File: src/rtl/key_debounce.sv
// rtl/key_debounce.sv - synchronised, debounced pushbutton with press/release/long-press events
//
// Ports:
//   clk          system clock
//   rst          synchronous, active-high reset
//   key_in       raw asynchronous button pin (polarity set by ACTIVE_LOW)
//   key_level    debounced level, 1 = pressed
//   key_press    one-cycle pulse on an accepted press
//   key_release  one-cycle pulse on an accepted release
//   key_long     one-cycle pulse, once per press, LONG_CYCLES after the press is accepted
//   press_cnt    accepted-press count, wraps 7 -> 0
module key_debounce #(
  parameter int DEBOUNCE_CYCLES = 1000000,
  parameter int LONG_CYCLES     = 50000000,
  parameter bit ACTIVE_LOW      = 1'b1
) (
  input  logic       clk,
  input  logic       rst,
  input  logic       key_in,
  output logic       key_level,
  output logic       key_press,
  output logic       key_release,
  output logic       key_long,
  output logic [2:0] press_cnt
);

  localparam int DBC_W  = (DEBOUNCE_CYCLES > 1) ? $clog2(DEBOUNCE_CYCLES) : 1;
  localparam int LONG_W = (LONG_CYCLES > 1) ? $clog2(LONG_CYCLES) : 1;
  localparam logic [DBC_W-1:0]  DBC_LAST  = DBC_W'(DEBOUNCE_CYCLES - 1);
  localparam logic [LONG_W-1:0] LONG_LAST = LONG_W'(LONG_CYCLES - 1);

  typedef enum logic [1:0] {
    IDLE           = 2'd0,
    PRESS_FILTER   = 2'd1,
    HELD           = 2'd2,
    RELEASE_FILTER = 2'd3
  } state_t;

  state_t            r_state;
  logic              r_sync1;
  logic              r_sync2;
  logic [DBC_W-1:0]  r_dbc_cnt;
  logic [LONG_W-1:0] r_long_cnt;
  logic              r_long_done;

  logic w_s;
  logic w_dbc_done;
  logic w_long_hit;
  logic w_rel_accept;

  // Normalised sample: 1 means pressed regardless of button polarity.
  assign w_s          = r_sync2 ^ ACTIVE_LOW;
  assign w_dbc_done   = (r_dbc_cnt == DBC_LAST);
  assign w_long_hit   = !r_long_done && (r_long_cnt == LONG_LAST);
  assign w_rel_accept = (r_state == RELEASE_FILTER) && !w_s && w_dbc_done;

  always_ff @(posedge clk) begin
    if (rst) begin
      r_sync1     <= ACTIVE_LOW;
      r_sync2     <= ACTIVE_LOW;
      r_state     <= IDLE;
      r_dbc_cnt   <= '0;
      r_long_cnt  <= '0;
      r_long_done <= 1'b0;
      key_level   <= 1'b0;
      key_press   <= 1'b0;
      key_release <= 1'b0;
      key_long    <= 1'b0;
      press_cnt   <= 3'd0;
    end else begin
      r_sync1     <= key_in;
      r_sync2     <= r_sync1;
      key_press   <= 1'b0;
      key_release <= 1'b0;
      key_long    <= 1'b0;

      // Long-press timer runs through HELD and RELEASE_FILTER so a release
      // glitch does not restart it. It is skipped on the edge that accepts a
      // release, which keeps key_long and key_release from ever coinciding.
      if ((r_state == HELD || r_state == RELEASE_FILTER) && !w_rel_accept) begin
        if (w_long_hit) begin
          key_long    <= 1'b1;
          r_long_done <= 1'b1;
        end else if (!r_long_done) begin
          r_long_cnt <= r_long_cnt + 1'b1;
        end
      end

      case (r_state)
        IDLE: begin
          if (w_s) begin
            r_state   <= PRESS_FILTER;
            r_dbc_cnt <= '0;
          end
        end
        PRESS_FILTER: begin
          if (!w_s) begin
            r_state <= IDLE;
          end else if (w_dbc_done) begin
            r_state     <= HELD;
            key_level   <= 1'b1;
            key_press   <= 1'b1;
            press_cnt   <= press_cnt + 3'd1;
            r_long_cnt  <= '0;
            r_long_done <= 1'b0;
          end else begin
            r_dbc_cnt <= r_dbc_cnt + 1'b1;
          end
        end
        HELD: begin
          if (!w_s) begin
            r_state   <= RELEASE_FILTER;
            r_dbc_cnt <= '0;
          end
        end
        RELEASE_FILTER: begin
          if (w_s) begin
            r_state <= HELD;
          end else if (w_dbc_done) begin
            r_state     <= IDLE;
            key_level   <= 1'b0;
            key_release <= 1'b1;
          end else begin
            r_dbc_cnt <= r_dbc_cnt + 1'b1;
          end
        end
        default: begin
          r_state   <= IDLE;
          key_level <= 1'b0;
        end
      endcase
    end
  end

endmodule

File: config.mk
export PLATFORM = ihp-sg13g2
export DESIGN_NAME = key_debounce
export DESIGN_NICKNAME = d
export VERILOG_FILES = /design/src/rtl/key_debounce.sv
export SDC_FILE = /design/constraint.sdc
export NUM_CORES = 1
export LEC_CHECK = 0
export BUFFER_PORTS_ARGS = -buffer_cell sg13g2_buf_2
export CAP_MARGIN = 25
export CORE_MARGIN = 20
export CORE_UTILIZATION = 47
export CTS_BUF_LIST = sg13g2_buf_4 sg13g2_buf_8
export CTS_CLUSTER_DIAMETER = 80
export DETAILED_ROUTE_END_ITERATION = 8
export GPL_TIMING_DRIVEN = 0
export HOLD_SLACK_MARGIN = 0.06
export SLEW_MARGIN = 20
export SYNTH_ARGS = -nofsm -noshare
export SYNTH_HDL_FRONTEND = slang
export SYNTH_SLANG_ARGS = --single-unit
File: constraint.sdc
create_clock -name clk -period 2 [get_ports clk]
set_clock_uncertainty 0.2 [all_clocks]
set_input_delay 0.3 -clock clk [delete_from_list [all_inputs] [get_ports clk]]
set_output_delay 0.3 -clock clk [all_outputs]
set_load 0.02 [all_outputs]
==> summary.txt, run 1 <==
Global route
  – Initial antenna violation count: 0
  – All-Layer GR Usage: 6.748%
  – Global-route wire length before repair: 18510 µm
  – Largest net degree at the start of global routing: 17
  – Global route overflow: 0
  – Vias in the first global route: 3095

Run status
  – Status: finished, violations left
  – Failing checks: fanout limit

Logic synthesis
  – Compound-gate portion of the synthesized area: 6.438%
  – Library cells used by synthesis: 33
  – Number of synthesized register bits: 58
  – Area leader, netlist: dfrbpq_1
  – Simple-gate area share of the yosys netlist: 34.68%
  – Post-synthesis sequential area ratio: 45.83%
  – Synth area leaders: dfrbpq_1, mux2_1, nor3_1, and3_1, nor2_1
  – Synth Warn #: 1
  – Post-synthesis cell area: 6200 µm²
  – Avg Cell Area, Syn: 16.36 µm²
  – Largest family of logic cells by synthesized area: simple AND/OR/NAND/NOR gates
  – Syn Inst Count: 379
  – Synth top area share: 45.83%
  – XOR/XNOR Fraction of Synth Area: 2.341%
  – Post-synthesis mux area share: 6.146%

Setup path
  – Worst EP arrival: 1.90 ns
  – Critical Path Start Type: flop
  – CP cell instances: nand3_1, buf_1, nor3_1, nand3_1, buf_2, buf_2, buf_1, a221oi_1, or3_1
  – CP max FO: 8
  – CP Capture Type: flop
  – Critical Path RT: 2.02 ns
  – Critical path's slowest cell: dfrbpq_1
  – Critical setup path kind: reg -> reg
  – Critical Path Max Stage Delay: 0.22 ns

Clock tree
  – Worst-Skew Late Latency: 0.33 ns
  – CTS tree: done
  – Htree depth: 4
  – Root buf cell: buf_4
  – CTS Buffer Depth: 2
  – CTS sink cnt: 58
  – Clock-pin slew on the worst setup and hold paths: 0.03 ns
  – Num CTS Buffers: 17

Drt
  – DR iter-0 viols: 171
  – Antenna viol nets, final: 0
  – Number of vias in the routed layout: 2995
  – Total Wirelength: 11350 µm
  – Routed WL per cell: 22.98 µm
  – First-pass detailed-route iteration total: 4
  – Top Layer Used: Metal5
  – Metal3 routed WL: 5423 µm
  – Metal2 WL: 5570 µm
  – DRC viols: 0
  – Vias per Instance: 6.063
  – Metal4 Wirelength: 312 µm

Timing
  – Tmin final: 1.888 ns
  – Max-fanout violation count: 1
  – Measured slew at the worst slew-check pin: 0.5343 ns
  – Slew Limit Headroom: 78.69%
  – Final hold violations: 0
  – Tcrit/Tclk final: 94.41%
  – RSZ-0062 raised after global routing: false
  – Final Max Tran Viols: 0
  – Final setup viols: 0
  – Fmax: 0.5296 GHz

Power and ir drop
  – P_leak: 353.5 nW
  – Pwr Total: 0.002580 W
  – Peak VDD IR: 7672 µV
  – Power Density: 351.6 nW/µm²

Cells and area
  – Fin nets: 493
  – Synth-to-Final Area Change: 18.38%
  – Fill cell total of the finished layout: 687
  – Share of layout cells above drive strength 1: 9.514%
  – Post-Layout Cell Count: 494
  – Commonest non-fill, non-tap cells in the layout: dfrbpq_1, tiehi, nor3_1
  – N_diodes: 0

Floorplanning
  – Die width: 154.9 µm
  – Die area: 23980 µm²
  – Core area: 12520 µm²
  – # Taps: 0
  – Die span in y: 154.9 µm
  – Row Count: 29
  – Initial core utilization: 49.51%
  – I/O Pins: 10

Flow run
  – Max-cap violations: 0

Placement
  – RePlAce Congestion: 0.4929
  – Inst Count DP: 464
  – Port bufs: 9
  – Final HPWL DP: 8278 µm

Worst hold path
  – Hold Path Class: reg -> reg
==> cell usage after synthesis <==
cell,instances
and3_1,18
and4_1,10
o21ai_1,14
nor3_2,1
nor2b_1,6
or2_1,7
xor2_1,7
nor4_1,8
or3_1,10
inv_1,16
and2_1,14
nand2_1,22
dfrbpq_1,58
buf_8,1
a21o_1,1
nand4_1,18
nand2b_1,3
nand3_1,16
nor4_2,5
nor2_1,30
mux2_1,21
or4_1,3
nor3_1,35
xnor2_1,3
and3_2,1
a21oi_1,19
nand3b_1,4
buf_1,10
a221oi_1,6
tiehi,1
buf_4,2
buf_2,7
nand2_2,2
==> critical path, delay by kind of cell, from the launching register on <==
kind,cells,cell delay (ns)
buf+inv,4,0.56
flops,1,0.22
simple gates,4,0.64
compound gates,1,0.17
==> through the flow <==
stage	util, %	hold WS [ns]	setup slack (ns)	cell area, µm²	setup TNS [ns]
3_3_place_gp	53.46	0.06951	0.2659	6695	0
6_report	58.61	0.08120	0.1118	7339	0
5_1_grt	58.61	0.1036	0.01049	7339	0
4_1_cts	58.33	0.08375	0.06202	7305	0
3_5_place_dp	54.56	0.07196	-0.07306	6833	-0.6829
2_1_floorplan	-	0.06559	0.4713	6613	0
==> registers in the layout, indices dropped and copies added, names as in the netlist <==
register	count
r_long_cnt	26
press_cnt	3
key_release	1
key_press	1
r_sync2	1
r_sync1	1
r_dbc_cnt	20
r_state	2
key_long	1
r_long_done	1
key_level	1
==> layer usage <==
metal | track usage (%) | vias up
Metal3 | 11.38 | 62
Metal1 | - | 1584
Metal2 | 15.95 | 1346
Metal5 | 0 | -
Metal4 | 0.2113 | 3
==> power by group <==
part / internal, W / switching [W] / total, W
Clock: 0.000611 / 0.000341 / 0.000952
Sequential: 0.00157 / 0.00000208 / 0.00157
Combinational: 0.0000149 / 0.0000419 / 0.0000569
==> path summary, 6_finish.rpt <==
path / from / end / slack [ns] / cells after the start
worst max-delay path: r_dbc_cnt[3] / r_long_cnt[2] / 0.11 / 9
worst min-delay path: r_sync1 / r_sync2 / 0.08 / 1
worst max register to register: r_dbc_cnt[3] / r_long_cnt[2] / 0.11 / 9
worst min register to register: r_sync1 / r_sync2 / 0.08 / 1
==> cell type report <==
class	count	area (µm²)	area share, %
flip-flops and latches	58	2841	38.71
inverters	16	87.09	1.187
clock inverters	6	32.66	0.4450
multi-input cells	284	3086	42.05
plain buffers	20	190.5	2.596
clock buffers	17	391.9	5.340
tie cells	58	420.9	5.735
repair buffers	35	288.5	3.931
==> logic make-up after synthesis <==
logic type      Yosys count
buf+inv                  36
compound gates           40
xor+xnor                 10
flops                    58
other cells               1
mux                      21
simple gates            213
==> what timing repair did <==
item / in CTS / in global routing
setup buffers: 2 / 3
gates resized for setup: 0 / 2
hold buffers: 2 / 0
endpoints found under the setup margin: 13 / 13
hold endpoints to repair: 2 / 0
pin swaps: 1 / 2
(Power assumes the default switching activity.)
==> run 2: changes to the inputs <==
Settings changed: CELL_PAD_IN_SITES_DETAIL_PLACEMENT from default to 1, CELL_PAD_IN_SITES_GLOBAL_PLACEMENT from default to 1, PLACE_DENSITY_LB_ADDON from default to 0.1, REMOVE_ABC_BUFFERS from default to 1.
Clock period 2 ns to 1.8 ns, I/O delays scaled along.
==> summary.txt, run 2 (same netlist as run 1, synthesis figures left out) <==
Floorplanning
  – I/O Pins: 10
  – Core area: 12520 µm²
  – Initial core utilization: 49.51%
  – # Taps: 0
  – Die area: 23980 µm²
  – Die span in y: 154.9 µm
  – Row Count: 29
  – Die width: 154.9 µm

Global route
  – Vias in the first global route: 3168
  – Largest net degree at the start of global routing: 17
  – Global-route wire length before repair: 19820 µm
  – Initial antenna violation count: 0
  – All-Layer GR Usage: 7.140%
  – Global route overflow: 0

Drt
  – Number of vias in the routed layout: 3024
  – Vias per Instance: 6.159
  – Total Wirelength: 12270 µm
  – Routed WL per cell: 24.99 µm
  – First-pass detailed-route iteration total: 4
  – DR iter-0 viols: 135
  – Antenna viol nets, final: 0
  – DRC viols: 0

Cells and area
  – N_diodes: 0
  – Commonest non-fill, non-tap cell in the layout: tiehi
  – Fill cell total of the finished layout: 849
  – Largest Register: r_long_cnt
  – Synth-to-Final Area Change: 18.79%
  – Number of flip-flops under the largest register name: 26
  – Biggest regs: r_long_cnt: 26 flops, r_dbc_cnt: 20 flops, press_cnt: 3 flops
  – Fin nets: 490
  – Post-Layout Cell Count: 491
  – Fin util: 58.81%
  – Commonest non-fill, non-tap cells in the layout: tiehi, dfrbpq_1, nor3_1
  – Share of layout cells above drive strength 1: 12.22%

Clock tree
  – Worst-Skew Late Latency: 0.33 ns
  – Htree depth: 4
  – CTS tree: done
  – CTS sink cnt: 58
  – Clock-pin slew on the worst setup and hold paths: 0.03 ns
  – CTS Buffer Depth: 2
  – Root buf cell: buf_4
  – Num CTS Buffers: 17

Power and ir drop
  – Combinational share of power: 2.2%
  – Sequential share of power: 60.8%
  – Clock share of power: 37.0%
  – P_leak: 302.3 nW
  – P_sw: 0.0004340 W
  – Peak VDD IR: 3042 µV
  – Internal Power: 0.002436 W
  – Power Density: 389.7 nW/µm²
  – Sw frac: 15.12%
  – Pwr Total: 0.002870 W

Placement
  – Port bufs: 9
  – Final HPWL DP: 8719 µm
  – Setup WS pre-CTS: -0.5066 ns
  – RePlAce Congestion: 0.4795
  – Inst Count DP: 454

Setup path
  – CP Capture Type: flop
  – Critical Path Start Type: flop
  – Critical Path RT: 1.81 ns
  – Worst reg2reg endpoint: r_long_cnt[23]
  – CP max FO: 8
  – Worst EP arrival: 1.73 ns
  – R2R Path Start: r_long_cnt[2]
  – Flop-to-flop setup slack: 0.08 ns
  – Worst R2R Path Depth: 7
  – Critical setup path kind: reg -> reg

Timing
  – Final worst slack: 0.07739 ns
  – Final hold violations: 0
  – Tmin final: 1.723 ns
  – Tcrit/Tclk final: 95.70%
  – Measured slew at the worst slew-check pin: 0.4093 ns
  – Final setup viols: 0
  – Max-fanout violation count: 1
  – Slew Limit Headroom: 83.68%
  – Final Max Tran Viols: 0
  – Fmax: 0.5805 GHz
  – Setup TNS Final: 0 ns

Worst hold path
  – Hold Path Class: reg -> reg
  – Worst min-delay path endpoint: r_sync2
  – Hold wc startpoint: r_sync1
  – Worst hold path stage count: 1

Run status
  – Status: finished, violations left
  – Failing checks: fanout limit

Flow run
  – Max-cap violations: 0
-- run 2: critical path, stage by stage, from the launching register on --
cell	delay (ns)
dfrbpq_1	0.21
and4_1	0.20
and4_1	0.20
buf_2	0.16
nand4_1	0.14
buf_4	0.14
nor4_1	0.17
mux2_1	0.19
-- run 2: stage by stage --
step,instance area [µm²],hold slack (ns)
3_5_place_dp,6717,0.07286
5_1_grt,7365,0.09060
6_report,7365,0.08454
3_3_place_gp,6506,0.07238
2_1_floorplan,6425,0.06559
4_1_cts,7278,0.08159
-- run 2: cell type report --
type	count	area [µm²]	share of cell area [%]
Clock buffer	17	391.9	5.322
Inverter	16	87.09	1.183
Timing Repair Buffer	52	455.4	6.184
Tie cell	58	420.9	5.716
Sequential cell	58	2843	38.61
Clock inverter	6	32.66	0.4435
Multi-Input combinational cell	284	3133	42.55
-- run 2: power groups by stage --
stage	Combinational, W	Sequential (W)	Clock, W
after floorplan	0.0000337	0.00176	0
after global placement	0.0000497	0.00176	0
after detailed placement	0.0000574	0.00176	0
after CTS	0.0000594	0.00175	0.00108
after global routing	0.0000704	0.00174	0.00114
final	0.0000624	0.00175	0.00106
-- run 2: worst max-delay path by stage --
stage,start,end,depth (start not counted)
after floorplan,r_dbc_cnt[0],r_long_cnt[1],5
after global placement,r_dbc_cnt[0],r_long_cnt[0],5
after detailed placement,r_dbc_cnt[0],press_cnt[2],8
after CTS,r_dbc_cnt[3],r_long_cnt[4],9
after global routing,r_dbc_cnt[3],r_long_cnt[20],9
final,r_long_cnt[2],r_long_cnt[23],7
-- run 2: per-layer routing --
layer	global-route usage (%)	vias up	wire, µm
Metal1	-	1574	-
Metal2	17.75	1408	6667
Metal3	11.54	40	5424
Metal4	0	2	177
Metal5	0	-	2
-- run 2: what timing repair did --
action                                 4_1_cts  5_1_grt
endpoints found under the hold margin        1        0
setup buffers                               10        4
pin swaps                                    5        2
resized for setup                           10       15
setup endpoints to repair                   30       36
hold buffers                                 1        0
==> run 3: changes to the inputs <==
Settings changed: CORE_UTILIZATION 47 to 55, TNS_END_PERCENT from default to 20.
Clock period 1.8 ns to 2.2 ns, I/O delays scaled along.
==> summary.txt, run 3 (same netlist as run 1, synthesis figures left out) <==
Run status
  – Status: finished, violations left
  – Failing checks: fanout limit

Drt
  – Top Layer Used: Metal4
  – Antenna viol nets, final: 0
  – First-pass detailed-route iteration total: 5
  – Metal3 routed WL: 5373 µm
  – Vias per Instance: 6.192
  – DRC viols: 0
  – Metal2 WL: 6470 µm
  – Total Wirelength: 12380 µm
  – Metal4 Wirelength: 539 µm
  – DR iter-0 viols: 219
  – Number of vias in the routed layout: 2972
  – Routed WL per cell: 25.80 µm

Worst hold path
  – Hold wc startpoint: rst
  – Hold Path Class: in -> reg
  – Worst hold path stage count: 3

Floorplanning
  – Die area: 21370 µm²
  – Row Count: 27
  – Initial core utilization: 57.53%
  – I/O Pins: 10
  – # Taps: 0
  – Die width: 146.2 µm
  – Core area: 10780 µm²
  – Die span in y: 146.2 µm

Setup path
  – CP max FO: 8
  – Setup crit start: r_dbc_cnt[16]
  – Critical Path Start Type: flop
  – Critical setup path kind: reg -> reg
  – Critical Path RT: 2.21 ns
  – Worst R2R Path Depth: 7
  – Worst EP arrival: 2.07 ns
  – R2R Path Start: r_dbc_cnt[16]
  – CP Capture Type: flop

Clock tree
  – Num CTS Buffers: 17
  – CTS sink cnt: 58
  – Root buf cell: buf_4
  – CTS tree: done
  – Clock-pin slew on the worst setup and hold paths: 0.03 ns
  – Htree depth: 4
  – Worst-Skew Late Latency: 0.33 ns
  – Post_cts resized: 0
  – CTS Buffer Depth: 2

Flow run
  – Max-cap violations: 0

Placement
  – Final HPWL DP: 9026 µm
  – Placed cell areas: 6717 µm²
  – Port bufs: 9
  – Setup WS pre-CTS: 0.05781 ns
  – RePlAce Congestion: 0.4795

Timing
  – Max-fanout violation count: 1
  – RSZ-0062 raised after global routing: false
  – Measured slew at the worst slew-check pin: 0.4992 ns
  – Final Max Tran Viols: 0
  – Final worst slack: 0.1462 ns
  – Final hold violations: 0
  – Tmin final: 2.054 ns
  – Final hold slack: 0.08419 ns
  – Tcrit/Tclk final: 93.36%
  – Final setup viols: 0
  – Slew Limit Headroom: 80.09%
  – Fmax: 0.4869 GHz

Global route
  – All-Layer GR Usage: 8.284%
  – Global-route wire length before repair: 20290 µm
  – Global route overflow: 0
  – Initial antenna violation count: 0
  – Largest net degree at the start of global routing: 17
  – Vias in the first global route: 3192

Cells and area
  – Largest Register: r_long_cnt
  – Fin nets: 479
  – Fin util: 66.62%
  – Commonest non-fill, non-tap cells in the layout: dfrbpq_1, tiehi, nor3_1
  – Final instance area: 7180 µm²
  – Synth-to-Final Area Change: 15.80%
  – Biggest regs: r_long_cnt: 26 flops, r_dbc_cnt: 20 flops, press_cnt: 3 flops
  – N_diodes: 0
  – Share of layout cells above drive strength 1: 7.500%
  – Number of flip-flops under the largest register name: 26

Power and ir drop
  – Peak VDD IR: 2133 µV
  – Power Density: 328.3 nW/µm²
  – P_leak: 204.9 nW
[run 3: metrics by stage]
step                      setup TNS, ns  power, W  std cells
after floorplan                       0  0.001469        416
after global placement           -3.388  0.001483        425
after detailed placement              0  0.001490        454
after CTS                             0  0.002369        480
after global routing                  0  0.002422        480
final                                 0  0.002357        480
[run 3: what timing repair did]
item	4_1_cts	5_1_grt
setup buffers	2	0
hold buffers	1	0
endpoints found under the hold margin	1	0
setup endpoints to repair	1	0
[run 3: layer usage]
layer | global-route usage (%) | up-vias
Metal2 | 21.10 | 1335
Metal3 | 12.83 | 82
Metal1 | - | 1555
Metal5 | 0 | -
Metal4 | 0.2371 | 0
[run 3: report_power, final]
group	switching [W]	internal, W	total (W)
clock	0.000323	0.000555	0.000878
combinational	0.0000388	0.0000117	0.0000506
sequential	0.00000218	0.00143	0.00143
total	0.000364	0.00199	0.00236
[run 3: area by class of cell]
cell class | count | area (µm²)
multi-input cells | 284 | 3075
repair buffers | 41 | 330.2
clock buffers | 17 | 391.9
clock inverters | 6 | 32.66
tie cells | 58 | 420.9
inverters | 16 | 87.09
flip-flops and latches | 58 | 2841
fillers | 710 | 3598
[run 3: final timing paths]
path	end	slack, ns
setup / recovery	press_cnt[2]	0.15
hold / removal	r_state[0]	0.08
setup reg to reg	press_cnt[2]	0.15
hold reg to reg	r_long_done	0.10
[run 3: critical path, cell delays in order, from the launching register on]
cell	delay [ns]
dfrbpq_1	0.24
nand3_1	0.23
nor4_2	0.34
and3_2	0.24
buf_1	0.18
buf_1	0.22
nand3_1	0.13
mux2_1	0.15
